==> src/rtl/array_slice_accumulator_if.sv <==
// Operand/product handshake plus the row-stage drive and return signals, in one bundle.
// The slave side is the accumulator; the master side is the operand source, the consumer and the row stage.
interface array_slice_accumulator_if #(
  parameter int A_WIDTH = 8,
  parameter int P_WIDTH = A_WIDTH + 8
);
  logic               in_valid;
  logic               in_ready;
  logic [A_WIDTH-1:0] in_a;
  logic [7:0]         in_b;
  logic [1:0]         row_a;
  logic [7:0]         row_b;
  logic [7:0]         row_s;
  logic               row_c;
  logic               out_valid;
  logic               out_ready;
  logic [P_WIDTH-1:0] out_p;
  logic               busy;

  modport slave (
    input  in_valid, in_a, in_b, row_s, row_c, out_ready,
    output in_ready, row_a, row_b, out_valid, out_p, busy
  );

  modport master (
    output in_valid, in_a, in_b, row_s, row_c, out_ready,
    input  in_ready, row_a, row_b, out_valid, out_p, busy
  );
endinterface

==> src/rtl/array_slice_accumulator.sv <==
// Steps A through a 2x8 row stage two bits per clock and accumulates the shifted row results into A*B.
// Latency A_WIDTH/2 cycles from accept to out_valid; the product is held until out_ready, and no operands are taken meanwhile.
module array_slice_accumulator #(
  parameter int A_WIDTH = 8,
  parameter int P_WIDTH = A_WIDTH + 8
) (
  input  logic                    clk,
  input  logic                    rst_n,
  array_slice_accumulator_if.slave bus
);
  localparam int SLICES = A_WIDTH / 2;
  localparam int IDX_W  = (SLICES > 1) ? $clog2(SLICES) : 1;
  localparam logic [IDX_W-1:0] LAST_IDX = IDX_W'(SLICES - 1);

  typedef enum logic [1:0] {IDLE, RUN, DONE} state_t;

  state_t             state;
  logic [A_WIDTH-1:0] a_sh;
  logic [7:0]         b_reg;
  logic [P_WIDTH-1:0] acc;
  logic [IDX_W-1:0]   idx;

  logic               in_ready_q;
  logic               out_valid_q;
  logic               busy_q;
  logic [1:0]         row_a_q;
  logic [7:0]         row_b_q;
  logic [P_WIDTH-1:0] out_p_q;

  logic [9:0]         slice_v;
  logic [A_WIDTH-1:0] a_nxt;
  logic [P_WIDTH-1:0] acc_nxt;

  // The row stage omits bit 0 of the slice product, so it is rebuilt here.
  assign slice_v = {bus.row_c, bus.row_s, a_sh[0] & b_reg[0]};
  assign a_nxt   = a_sh >> 2;
  assign acc_nxt = acc + (P_WIDTH'(slice_v) << (2 * idx));

  always_ff @(posedge clk or negedge rst_n) begin
    if (!rst_n) begin
      state       <= IDLE;
      a_sh        <= '0;
      b_reg       <= '0;
      acc         <= '0;
      idx         <= '0;
      in_ready_q  <= 1'b1;
      out_valid_q <= 1'b0;
      busy_q      <= 1'b0;
      row_a_q     <= '0;
      row_b_q     <= '0;
      out_p_q     <= '0;
    end else begin
      case (state)
        IDLE: begin
          if (bus.in_valid) begin
            a_sh       <= bus.in_a;
            b_reg      <= bus.in_b;
            acc        <= '0;
            idx        <= '0;
            state      <= RUN;
            in_ready_q <= 1'b0;
            busy_q     <= 1'b1;
            row_a_q    <= bus.in_a[1:0];
            row_b_q    <= bus.in_b;
          end
        end
        RUN: begin
          acc     <= acc_nxt;
          a_sh    <= a_nxt;
          idx     <= idx + 1'b1;
          row_a_q <= a_nxt[1:0];
          if (idx == LAST_IDX) begin
            state       <= DONE;
            row_a_q     <= '0;
            row_b_q     <= '0;
            out_valid_q <= 1'b1;
            out_p_q     <= acc_nxt;
          end
        end
        DONE: begin
          if (bus.out_ready) begin
            state       <= IDLE;
            out_valid_q <= 1'b0;
            out_p_q     <= '0;
            busy_q      <= 1'b0;
            in_ready_q  <= 1'b1;
          end
        end
        default: state <= IDLE;
      endcase
    end
  end

  assign bus.in_ready  = in_ready_q;
  assign bus.out_valid = out_valid_q;
  assign bus.busy      = busy_q;
  assign bus.row_a     = row_a_q;
  assign bus.row_b     = row_b_q;
  assign bus.out_p     = out_p_q;
endmodule

==> src/flat_wrapper.sv <==
// flat-port wrapper written by rule: the top's interface ports become plain ports
module array_slice_accumulator_flat 
#(
  parameter int A_WIDTH = 8,
  parameter int P_WIDTH = A_WIDTH + 8
)
  (clk, rst_n, bus_in_valid, bus_in_a, bus_in_b, bus_row_s, bus_row_c, bus_out_ready, bus_in_ready, bus_row_a, bus_row_b, bus_out_valid, bus_out_p, bus_busy);
  array_slice_accumulator_if #(.A_WIDTH(A_WIDTH), .P_WIDTH(P_WIDTH)) bus_i ();
  input  logic clk;
  input  logic rst_n;
  input wire logic [$bits(bus_i.in_valid)-1:0] bus_in_valid;
  input wire logic [$bits(bus_i.in_a)-1:0] bus_in_a;
  input wire logic [$bits(bus_i.in_b)-1:0] bus_in_b;
  input wire logic [$bits(bus_i.row_s)-1:0] bus_row_s;
  input wire logic [$bits(bus_i.row_c)-1:0] bus_row_c;
  input wire logic [$bits(bus_i.out_ready)-1:0] bus_out_ready;
  output wire logic [$bits(bus_i.in_ready)-1:0] bus_in_ready;
  output wire logic [$bits(bus_i.row_a)-1:0] bus_row_a;
  output wire logic [$bits(bus_i.row_b)-1:0] bus_row_b;
  output wire logic [$bits(bus_i.out_valid)-1:0] bus_out_valid;
  output wire logic [$bits(bus_i.out_p)-1:0] bus_out_p;
  output wire logic [$bits(bus_i.busy)-1:0] bus_busy;
  assign bus_i.in_valid = bus_in_valid;
  assign bus_i.in_a = bus_in_a;
  assign bus_i.in_b = bus_in_b;
  assign bus_i.row_s = bus_row_s;
  assign bus_i.row_c = bus_row_c;
  assign bus_i.out_ready = bus_out_ready;
  assign bus_in_ready = bus_i.in_ready;
  assign bus_row_a = bus_i.row_a;
  assign bus_row_b = bus_i.row_b;
  assign bus_out_valid = bus_i.out_valid;
  assign bus_out_p = bus_i.out_p;
  assign bus_busy = bus_i.busy;
  array_slice_accumulator #(.A_WIDTH(A_WIDTH), .P_WIDTH(P_WIDTH)) u_core (.clk(clk), .rst_n(rst_n), .bus(bus_i));
endmodule
==> config.mk <==
export PLATFORM = asap7
export DESIGN_NAME = array_slice_accumulator_flat
export DESIGN_NICKNAME = d
export VERILOG_FILES = /design/src/rtl/array_slice_accumulator_if.sv /design/src/rtl/array_slice_accumulator.sv /design/src/flat_wrapper.sv
export SDC_FILE = /design/constraint.sdc
export NUM_CORES = 1
export LEC_CHECK = 0
export BUFFER_PORTS_ARGS = -buffer_cell BUFx2_ASAP7_75t_R
export CORE_ASPECT_RATIO = 0.7
export CORE_MARGIN = 3
export CORE_UTILIZATION = 30
export CORNER = BC
export CTS_CLUSTER_SIZE = 20
export DETAILED_ROUTE_END_ITERATION = 12
export PLACE_DENSITY_LB_ADDON = 0.3
export SYNTH_ARGS = -nofsm -noshare
export SYNTH_HDL_FRONTEND = slang
export SYNTH_SLANG_ARGS = --single-unit
==> constraint.sdc <==
# times in ps, capacitances in fF
create_clock -name clk -period 565 [get_ports clk]
set_input_delay 28.25 -clock clk [delete_from_list [all_inputs] [get_ports clk]]
set_output_delay 28.25 -clock clk [all_outputs]
set_load 1 [all_outputs]
Word-level counts from Yosys, hierarchy flattened
Cells that the tools add are included.
{ "op_classes": {"n_reduce_logical": 10, "mux": 27, "shifts": 1, "eq_ne": 6, "bitwise_logic": 1, "addsub": 2} }
{ "ops": {"columns": ["op", "count"], "rows": [
  ["$pmux W16 S2", 2],
  ["$mux W16", 3],
  ["$pmux W8 S2", 2],
  ["$mux W8", 3],
  ["$add A16 B16 Y16", 1],
  ["$shl A10 B3 Y16", 1],
  ["$mux W2", 6],
  ["$reduce_and A3 Y1", 4],
  ["$pmux W2 S2", 2],
  ["$pmux W1 S2", 3],
  ["$pmux W2 S3", 1],
  ["$reduce_bool A2 Y1", 3],
  ["$mux W1", 5],
  ["$eq A2 B2 Y1 const B", 2],
  ["$ne A2 B2 Y1 const B", 2],
  ["$reduce_and A2 Y1", 2],
  ["$add A2 B1 Y2 const B", 1],
  ["$eq A2 B1 Y1 const B", 1],
  ["$logic_not A2 Y1", 1],
  ["$ne A2 B1 Y1 const B", 1],
  ["$and A1 B1 Y1", 1]
]} }
{ "word_totals": {"output_inout_bits": 29, "word_cells": 58, "input_bits": 29, "register_bits": 58} }

Depth between registers and ports, before layout
Gate-level depths: netlist of the first run.
{ "logic_depth": {"depth_word": 5, "mapped_depth": 14, "depth_no_buf": 12} }

Worst setup path after synthesis of the first run
Ideal clock, no wire load.
{ "synth_timing": {"path_type": "register to register", "startpoint": "register u_core.idx[1]", "endpoint": "register u_core.out_p_q[7], in the netlist u_core.bus.out_p[7]", "synth_period_minus_slack_ps": 366.0, "setup_slack_ps": 199.0, "arrival_time_ps": 350.4, "required_time_ps": 549.4, "setup_time_ps": 15.6, "path_stages_with_launch": 14, "cell_sequence": "DFFASRHQNx1 INVx1 BUFx2 OR4x1 OR2x2 FAx1 FAx1 OR3x1 AO221x1 AO22x1 AO21x1 XNOR2x2 OR2x2 OAI22x1"} }
{ "synth_via": {"elab_chain_len": 4, "word_cells_on_any_way": 7} }
{ "synth_lines": {"columns": ["item", "line_no", "text"], "rows": [
  ["from (decl)", "array_slice_accumulator.sv:21", "logic [IDX_W-1:0] idx;"],
  ["from (signal assigned)", "array_slice_accumulator.sv:70", "idx <= idx + 1'b1;"],
  ["$shl A10 B3 Y16", "array_slice_accumulator.sv:37", "assign acc_nxt = acc + (P_WIDTH'(slice_v) << (2 * idx));"],
  ["$add A16 B16 Y16", "array_slice_accumulator.sv:37", null],
  ["$mux W16", "array_slice_accumulator.sv:72", "if (idx == LAST_IDX) begin"],
  ["$pmux W16 S2", "array_slice_accumulator.sv:53", "case (state)"],
  ["to (signal assigned)", "array_slice_accumulator.sv:77", "out_p_q <= acc_nxt;"],
  ["to (decl)", "array_slice_accumulator.sv:28", "logic [P_WIDTH-1:0] out_p_q;"]
]} }
Parallel ways exist; a longest one is shown, timed or not. The select of a mux whose other input is x is not followed.
A chain may end at the register's enable or synchronous reset.

Final worst setup path of the first run
{ "layout_timing": {"startpoint": "register u_core.idx[1]", "endpoint": "register u_core.out_p_q[13], in the netlist u_core.bus.out_p[13]"} }
Same word-level chain as after synthesis.

==> metrics.md, run 1 <==
| Metric | Value |
|---|---|
| RR Endpoint | u_core.bus.out_p[13] |
| GR peak layer | M2 |
| Global-route wire length before repair | ~2 mm |
| Clock Latency Late Sink | about 47 ps |
| Async SR Flop Fraction | 100% |
| Cts bufs inserted | 9 |
| Tcrit/Tclk final | between 70% and 80% |
| Routability cong. | 0.547 |
| CP max FO | 16 |
| Register area share after synthesis | about two fifths |
| Worst ir drop on vdd | 5.10 mV |
| Leak | slightly above 30 nW |
| Placed Cells | ~550 |
| Hold Path Class | in2reg |
| Setup crit start | u_core.idx[1] |
| Clk pin slew, worst setup/hold paths | about 17 ps |
| Synth Area per Inst | around 0.14 um2 |
| DR vias | a little under 4000 |
| Critical path class | reg2reg |
| M2 Use GR | under 10% |
| Antenna viol nets, final | 0 |
| Critical path required time | 596 ps |
| Core Area | about 170 um2 |
| Worst-margin pin slew | 226 ps |
| Max Transition Viols Final | 0 |
| DRC Markers | 0 |
| Max Root-Sink Buffers | 2 |
| Relative slew slack | 29.3% |
| Row count | 40 |
| Final Critical Period | 435 ps |
| Reg2reg path depth | 12 |
| Synth top cells by count | DFFASRHQNx1, INVx1, NAND2x1, OA21x2 |
| Synth Cell Area | 53.8 um2 |
| Post-synth top area share | between 40% and 50% |
| GR Layer Usage M3 | under 10% |
| Drt via density | 6.84 |
| Layout cell share with drive strength beyond 1 | 36.5% |
| Syn Inst Count | roughly 370 |
| Initial core utilization | a little under a third |
| Initial DRC count | roughly 110 |
| Worst r2r src | u_core.idx[1] |
| Count of cell types in the netlist | 36 |
| Top FF cell, synth | DFFASRHQNx1 |
| Die X | approximately 22 um |
| Critical-path cell list | INVx1 > OR4x1 > OR2x2 > FAx1 > FAx1 > OR3x1 > AO22x1 > AOI22x1 > AO211x2 > AND2x2 > XNOR2x2 > OAI22x1 |
| Synthesized flop and latch total | 57 |
| Final Power | 1.25 mW |
| Fin. Hold Viols | 0 |
| Die Area | approximately 380 um2 |
| N_diodes | 0 |
| RSZ-0062 raised after global routing | no |
| Layout Nets | about 530 |
| Final setup violation count | 0 |
| CP Launch Type | register |
| Setup tns final | 0 ps |
| M4 Use GR | ~2.3% |
| Remaining Overflow, GRT | 0 |
| WL final | 1.30 mm |
| Pwr Density | 19500 mW/mm2 |
| H-tree Lvls | 3 |
| Layout Utilization | 37.3% |
| Vias in the first global route | about 3600 |
| Port Buffers | 57 |
| Cell type with the highest aggregate area in the netlist | DFFASRHQNx1 |
| Largest net degree at the start of global routing | 58 |
| Arrival time worst endpoint | between 400 and 500 ps |
| Crit end category | register |
| Clock net sink count | 57 |
| Count leader, synth | DFFASRHQNx1 |
| GRT Resource Usage Total | approximately 4.1% |
| Most frequent CP cell | FAx1 |
| Slowest stage delay, CP | ~78 ps |
| Final Cell Area | approximately 64 um2 |
| Die Y | 17.2 um |
| CTS tree | built |
| Synth Warn # | 1 |
| Post-DP HPWL | between 1 and 1.5 mm |
| Worst R2R Setup Slack | 130 ps |
| Max_cap viols | 0 |
| Routed length per instance | around 2.3 um |
| Layout area overhead | 19.5% |
| TritonRoute pass-1 iters | 4 |
| Non-Filler Instances | just under 600 |
| Outcome | complete, no violations |
| Slowest CP cell | DFFASRHQNx1 |
| Peak Freq | around 2300 MHz |
| Critical Path Sink | u_core.bus.out_p[13] |
| Placed cell area | 61.6 um2 |
| Area contributors post-synth | DFFASRHQNx1, XNOR2x2, NAND2x1 |
| Root buffer cell | BUFx4 |
| Setup Skew | between 3 and 4 ps |
| IO Count | 58 |
[stage by stage]
stage / hold WS [ps] / setup WS, ps
final: 4.85 / 130
after floorplan: 2.46 / 199
after global placement: 38.3 / 142
after detailed placement: 38.4 / 136
after CTS: 2.63 / 133
after global routing: 2.16 / 113
[final cells by class]
cell class              instances  area, um2
well taps                      80       2.33
tie cells                      57       2.49
flip-flops and latches         57       21.6
repair buffers                 69       5.04
fillers                       840        108
multi-input cells             247       28.6
clock buffers                  13       1.69
clock inverters                 3      0.233
inverters                      53       2.35
[cell usage in the layout (no fill, tap or decap), types with 12 or more instances in the layout]
cell type / instances
BUFx2: 69
DFFASRHQNx1: 57
TIEHIx1: 57
INVx1: 52
NAND2x1: 28
OA21x2: 21
XNOR2x2: 18
AO21x1: 18
OAI22x1: 16
OA211x2: 15
OR3x1: 14
OAI21x1: 13
AO22x1: 13
AOI21x1: 12
[cells by family (layout without fill, tap and decap cells)]
logic type | Yosys count | after routing | share of synthesized area (%)
fa+ha+maj | 12 | 12 | 3.20
other cells | 1 | 57 | 0.0813
simple gates | 87 | 87 | 14.7
compound gates | 123 | 123 | 27.7
xor+xnor | 25 | 25 | 7.53
flops | 57 | 57 | 40.1
buf+inv | 68 | 138 | 6.69
[where the power goes]
group	leakage [nW]	internal [mW]	total, mW	switching (mW)
clock network	1.58	0.0785	0.139	0.0609
registers	6.37	0.241	0.309	0.0682
logic	23.2	0.399	0.805	0.405
[critical path, delay by kind of cell (launching register included)]
kind | cells | cell delay, ps
AO/OA/AOI/OAI | 4 | 75
XOR/XNOR | 1 | 26
adder cells (fa/ha/maj) | 2 | 64
buffers and inverters | 1 | 60
flip-flops | 1 | 78
AND/OR/NAND/NOR | 4 | 114
[how the worst min path moves through the flow]
stage,start,endpoint,slack [ps],cells past startpoint
floorplan,rst_n,u_core.bus.in_ready,2,0
global placement,u_core.bus.out_p[0],u_core.bus.out_p[0],38,1
detailed placement,u_core.bus.out_p[0],u_core.bus.out_p[0],38,1
CTS,bus_in_a[6],u_core.a_sh[6],3,3
global route,bus_in_a[6],u_core.a_sh[6],2,3
finish,bus_in_a[6],u_core.a_sh[6],5,3
[per-layer routing]
layer | share of wire [%] | wire length [um]
M2 | 40 | 524
M3 | 41 | 541
M4 | 12 | 153
M5 | 6.5 | 85
M6 | 0 | 0
M7 | 0 | 0
[timing repair]
action                                 in CTS  in global routing
hold buffers                               11                  0
endpoints found under the hold margin      12                  0
setup buffers                               0                  0
gates resized for setup                     0                  0
(Power assumes the default switching activity.)
==> run 2, diff against run 1 <==
==> constraint.sdc (replaced) <==
# times in ps, capacitances in fF
create_clock -name clk -period 400 [get_ports clk]
set_input_delay 20 -clock clk [delete_from_list [all_inputs] [get_ports clk]]
set_output_delay 20 -clock clk [all_outputs]
set_load 1 [all_outputs]
==> run 2 against run 1 <==
Against the previous run: sequential share of layout area decreased by 0.51 points; the run now ends with hold timing unresolved; fmax grew 25%; cell count up 2.8%; global-route usage is 0.14 points higher; wire length up 1.7%; design area rose by 1.5%; sequential power grew 40%; count of clock-buffer cells in the layout is the same.
==> metrics.md, run 2 (synthesis results as in run 1) <==
| Metric | Value |
|---|---|
| Outcome | complete, but fails checks |
| Violated checks | hold timing |
| Final Critical Period | 348 ps (-86.8 ps) |
| Final setup violation count | 0 (unchanged) |
| Max Transition Viols Final | 0 (unchanged) |
| Minimum hold slack | -1.45 ps (-6.30 ps) |
| GRT Resource Usage Total | 4.26% (+0.14 points) |
| Max_cap viols | 0 (unchanged) |
| Relative slew slack | 48.9% (+20 points) |
| Most common cell after layout, fill and taps aside | BUFx2 |
| RSZ-0062 raised after global routing | no |
| Clock net sink count | 57 (unchanged) |
| Crit end category | register |
| Largest net degree at the start of global routing | 34 (-41%) |
| Worst R2R Setup Slack | 52 ps (-78 ps) |
| Vias in the first global route | 3663 (+1.7%) |
| Worst ir drop on vdd | 9.33 mV (+83%) |
| Antenna viol nets, final | 0 (unchanged) |
| DR vias | 4060 (+2.4%) |
| RR Endpoint | u_core.bus.out_p[7] |
| CP max FO | 25 (+9) |
| Routability cong. | 0.544 (-0.62%) |
| Critical path required time | 430 ps (-166 ps) |
| Reg2reg path depth | 12 (unchanged) |
| Clock Latency Late Sink | 46 ps (about the same) |
| Worst r2r src | u_core.idx[0] |
| Clk pin slew, worst setup/hold paths | 14 ps (-2 ps) |
| Die Area | 379 um2 (unchanged) |
| Worst-margin pin slew | 163 ps (-62.7 ps) |
| H-tree Lvls | 3 (unchanged) |
| Global-route wire length before repair | 2.04 mm (+2.8%) |
| Layout area overhead | 21.3% |
| Hold Path Class | in2async |
| Root buffer cell | BUFx4 |
| Die Y | 17.2 um (unchanged) |
| Layout cell share with drive strength beyond 1 | 38.4% (+2.0 points) |
| DRC Markers | 0 (unchanged) |
| Setup tns final | 0 ps (unchanged) |
| Hold_buf cts | 26 (+15) |
| Critical path class | reg2reg |
| M2 wire length | 535 um (+2.1%) |
| Routed length per instance | 2.23 um (-1.0%) |
| Highest metal used | M5 |
| WL final | 1.33 mm (+1.7%) |
| Die X | 22.0 um (unchanged) |
| Initial DRC count | 106 (-5.4%) |
| Initial core utilization | 31.2% (unchanged) |
| Placed Cells | 556 (+0.72%) |
| N_diodes | 0 (unchanged) |
| DR WL M4 | 135 um (-12%) |
| CP Launch Type | register |
| Port Buffers | 57 (unchanged) |
| Placed cell area | 62.0 um2 (+0.57%) |
| Peak Freq | 2870 MHz (+25%) |
| Layout Nets | 544 (+3.6%) |
| Final Cell Area | 65.3 um2 (+1.5%) |
| WL M3 | 560 um (+3.5%) |
| Most frequent cells in the layout | BUFx2, DFFASRHQNx1, TIEHIx1 |
| Arrival time worst endpoint | 378 ps (-88 ps) |
| IO Count | 58 (unchanged) |
| Post-CTS resize count | 0 (unchanged) |
| Fin. Hold Viols | 1 (+1) |
| Tcrit/Tclk final | 87.0% (+10 points) |
| Setup bufs post-CTS | 0 (unchanged) |
| Final worst slack | 51.9 ps (-78.2 ps) |
| Core Area | 173 um2 (unchanged) |
| TritonRoute pass-1 iters | 4 (unchanged) |
| Leak | 31.7 nW (+1.8%) |
| Row count | 40 (unchanged) |
| Max Root-Sink Buffers | 2 (unchanged) |
| Cts bufs inserted | 9 (unchanged) |
| CTS tree | built |
| Pwr Density | 26700 mW/mm2 (+37%) |
| Drt via density | 6.82 (-0.31%) |
| Non-Filler Instances | 595 (+2.8%) |
| Remaining Overflow, GRT | 0 (unchanged) |
| Setup Skew | 3.08 ps (-0.177 ps) |
| Dpl ws | 55.6 ps (-80.2 ps) |
| Post-DP HPWL | 1.03 mm (+2.4%) |
==> run 2: stage by stage <==
step	power, mW	utilization [%]	hold WS (ps)
2_1_floorplan	1.43	-	-5.79
3_3_place_gp	1.58	35.9	33.7
3_5_place_dp	1.59	35.9	34.1
4_1_cts	1.76	37.8	0.135
5_1_grt	1.82	37.8	0.857
6_report	1.75	37.8	-1.45
==> run 2: cell type report <==
cell class	instances	area (um2)
clock buffer	13	1.47
fill	860	107
inverter	53	2.35
multi-input combinational	247	28.6
sequential	57	21.6
tap	80	2.33
tie	57	2.49
timing repair buffer	88	6.49
==> run 2: worst max-delay path by stage <==
stage	to	slack [ps]	from	depth (start not counted)
floorplan	u_core.bus.out_p[7]	34	u_core.idx[1]	13
finish	u_core.bus.out_p[7]	52	u_core.idx[0]	12
CTS	u_core.bus.out_p[7]	52	u_core.idx[0]	12
global placement	u_core.bus.out_p[13]	59	u_core.idx[0]	12
detailed placement	u_core.bus.out_p[7]	56	u_core.idx[0]	12
global route	u_core.bus.out_p[7]	41	u_core.idx[0]	12
==> run 2: critical path, cell delays in order (launching register included) <==
cell	delay [ps]
DFFASRHQNx1	48
BUFx3	34
AND3x1	24
INVx1	10
FAx1	33
FAx1	35
OR3x1	28
AO22x1	24
AO22x1	24
AO21x1	20
XNOR2x2	20
OR2x2	19
OAI22x1	11
==> run 2: layer usage <==
metal | GRT usage, % | up-vias
M7 | 0 | -
M4 | 2.26 | 56
M2 | 9.67 | 2302
M3 | 7.08 | 198
M6 | 0 | 0
M1 | - | 1504
M5 | 2.11 | 0
==> run 2: where the power goes <==
group	switching (mW)	internal, mW
Clock	0.0751	0.0877
Combinational	0.580	0.570
Sequential	0.0909	0.341
==> run 3, diff against run 2 <==
==> constraint.sdc (replaced) <==
# times in ps, capacitances in fF
create_clock -name clk -period 390 [get_ports clk]
set_input_delay 19.5 -clock clk [delete_from_list [all_inputs] [get_ports clk]]
set_output_delay 19.5 -clock clk [all_outputs]
set_load 1 [all_outputs]
==> run 3 against run 2 <==
Against the previous run: worst hold slack got worse by 1.5 ps; count of clock-buffer cells in the layout rose by 1; design area increased by 0.38%; largest cell class unchanged; sequential cell count unchanged; wire length up 0.90%; first-iteration DRC count is 6.6% lower; non-clock buffer count down 2; critical endpoint is now u_core.bus.out_p[13]; sequential share of layout area fell by 0.13 points; the flow still finishes with violations (hold timing); largest power group unchanged; die area stayed put; power increased by 4.7%.
==> metrics.md, run 3 (synthesis results as in run 1) <==
| Metric | Value |
|---|---|
| Most frequent cells in the layout | BUFx2, DFFASRHQNx1, TIEHIx1 |
| Max Root-Sink Buffers | 2 (unchanged) |
| Peak Freq | 2880 MHz (+0.40%) |
| Slowest CP cell | DFFASRHQNx1 |
| Drt via density | 6.91 (+1.3%) |
| Crit end category | register |
| Clock net sink count | 57 (unchanged) |
| Arrival time worst endpoint | 378 ps (about the same) |
| DRC Markers | 0 (unchanged) |
| Setup Skew | 3.25 ps (+0.177 ps) |
| Root buffer cell | BUFx4 |
| Violated checks | hold timing |
| Outcome | complete, but fails checks |
| Placed cell area | 61.9 um2 (-0.14%) |
| Port Buffers | 57 (unchanged) |
| Tcrit/Tclk final | 88.9% (+1.9 points) |
| Layout cell share with drive strength beyond 1 | 38.4% (unchanged) |
| Layout area overhead | 21.8% |
| Vias in the first global route | 3717 (+1.5%) |
| Final Cell Area | 65.6 um2 (+0.38%) |
| Relative slew slack | 26.9% (-22 points) |
| Most frequent CP cell | FAx1 |
| Max_cap viols | 0 (unchanged) |
| Core Area | 173 um2 (unchanged) |
| Remaining Overflow, GRT | 0 (unchanged) |
| CTS tree | built |
| Setup bufs post-CTS | 0 (unchanged) |
| Pwr Density | 27900 mW/mm2 (+4.3%) |
| Cts bufs inserted | 9 (unchanged) |
| TritonRoute pass-1 iters | 4 (unchanged) |
| GRT Resource Usage Total | 4.21% (-0.054 points) |
| Worst ir drop on vdd | 7.47 mV (-20%) |
| Minimum hold slack | -3.00 ps (-1.55 ps) |
| Antenna viol nets, final | 0 (unchanged) |
| IO Count | 58 (unchanged) |
| Final setup violation count | 0 (unchanged) |
| Clk pin slew, worst setup/hold paths | 16 ps (+2 ps) |
| Row count | 40 (unchanged) |
| Routed length per instance | 2.25 um (+0.90%) |
| Slowest stage delay, CP | 48 ps (about the same) |
| Critical-path cell list | INVx3 > OR4x1 > OR2x2 > FAx1 > FAx1 > OR3x1 > AO22x1 > AOI22x1 > AO211x2 > AND2x2 > XNOR2x2 > OAI22x1 |
| Leak | 32.0 nW (+0.87%) |
| Worst-margin pin slew | 234 ps (+70.6 ps) |
| Fin. Hold Viols | 3 (+2) |
| DR vias | 4112 (+1.3%) |
| Layout Nets | 542 (-0.37%) |
| Max Transition Viols Final | 0 (unchanged) |
| N_diodes | 0 (unchanged) |
| Layout Utilization | 38.0% (+0.14 points) |
| Most common cell after layout, fill and taps aside | BUFx2 |
| Hold Path Class | in2async |
| Clock Latency Late Sink | 46 ps (about the same) |
| FILL cells | 870 (+1.2%) |
| Die Area | 379 um2 (unchanged) |
| Final Critical Period | 347 ps (-1.37 ps) |
| Post-DP HPWL | 1.02 mm (-0.91%) |
| Initial DRC count | 99 (-6.6%) |
| Global-route wire length before repair | 2.03 mm (-0.34%) |
| Final Power | 1.83 mW (+4.7%) |
| Setup tns final | 0 ps (unchanged) |
| H-tree Lvls | 3 (unchanged) |
| Die X | 22.0 um (unchanged) |
| Critical path required time | 421 ps (-9 ps) |
| Routability cong. | 0.555 (+2.2%) |
| RSZ-0062 raised after global routing | no |
| Crit path buffers/inverters | 1 (-1) |
| CP Launch Type | register |
| WL final | 1.34 mm (+0.90%) |
| Cell family with most CP delay | simple AND/OR/NAND/NOR gates |
| Largest net degree at the start of global routing | 58 (+71%) |
| Critical path class | reg2reg |
| CP max FO | 9 (-64%) |
| Die Y | 17.2 um (unchanged) |
| Initial core utilization | 31.2% (unchanged) |
run 3: changes by cell type in the layout (fill, tap and decap cells not counted), sizes merged:
cell,previous run,this run
BUF,101,100
INV,53,54
run 3: per-stage QoR:
| stage | setup slack [ps] | cells |
|---|---|---|
| floorplan | 24.0 | 429 |
| global placement | 47.6 | 555 |
| detailed placement | 45.0 | 555 |
| CTS | 43.1 | 594 |
| global route | 27.3 | 595 |
| finish | 43.3 | 595 |
run 3: cell type report:
cell class | instances | area (um2) | area share, %
Sequential cell | 57 | 21.6 | 33.0
Tie cell | 57 | 2.49 | 3.80
Tap cell | 80 | 2.33 | 3.56
Multi-Input combinational cell | 247 | 28.6 | 43.6
Clock inverter | 1 | 0.0729 | 0.111
Clock buffer | 14 | 1.81 | 2.76
Timing Repair Buffer | 86 | 6.33 | 9.65
Inverter | 53 | 2.35 | 3.58
run 3: final timing paths:
check / startpoint / endpoint / slack [ps] / cells after the start
max in group asynchronous: rst_n / u_core.bus.in_ready / 309 / 1
min reg2reg: u_core.bus.out_p[0] / u_core.bus.out_p[0] / 39 / 1
max reg2reg: u_core.idx[0] / u_core.bus.out_p[13] / 43 / 12
min in group clk: bus_in_a[3] / u_core.a_sh[3] / 2 / 4
max: u_core.idx[0] / u_core.bus.out_p[13] / 43 / 12
min: rst_n / u_core.bus.out_p[10] / -3 / 1
run 3: worst register-to-register path, stage by stage, from the launching register on:
cell and delay [ps]:
DFFASRHQNx1 48, INVx3 15, OR4x1 36, OR2x2 22, FAx1 30, FAx1 34, OR3x1 28, AO22x1 24
AOI22x1 16, AO211x2 27, AND2x2 18, XNOR2x2 26, OAI22x1 10
run 3: repair_timing:
item                      CTS  global route
gates resized for setup     0             0
hold buffers               24             1
hold endpoints to repair   14             1
run 3: metal layers:
| metal | up-vias | global-route usage, % | wire length, um | part of all wire (%) |
|---|---|---|---|---|
| M7 | - | 0 | 0 | 0 |
| M6 | 0 | 0 | 0 | 0 |
| M5 | 4 | 1.74 | 75 | 5.6 |
| M4 | 55 | 2.04 | 141 | 11 |
| M3 | 241 | 7.37 | 589 | 44 |
| M2 | 2311 | 9.58 | 531 | 40 |
| M1 | 1501 | - | - | - |
run 3: report_power, final:
| group | total [mW] | switching [mW] | internal (mW) |
|---|---|---|---|
| clock network | 0.199 | 0.0821 | 0.116 |
| registers | 0.443 | 0.0934 | 0.350 |
| logic | 1.19 | 0.601 | 0.585 |
| total | 1.83 | 0.776 | 1.05 |
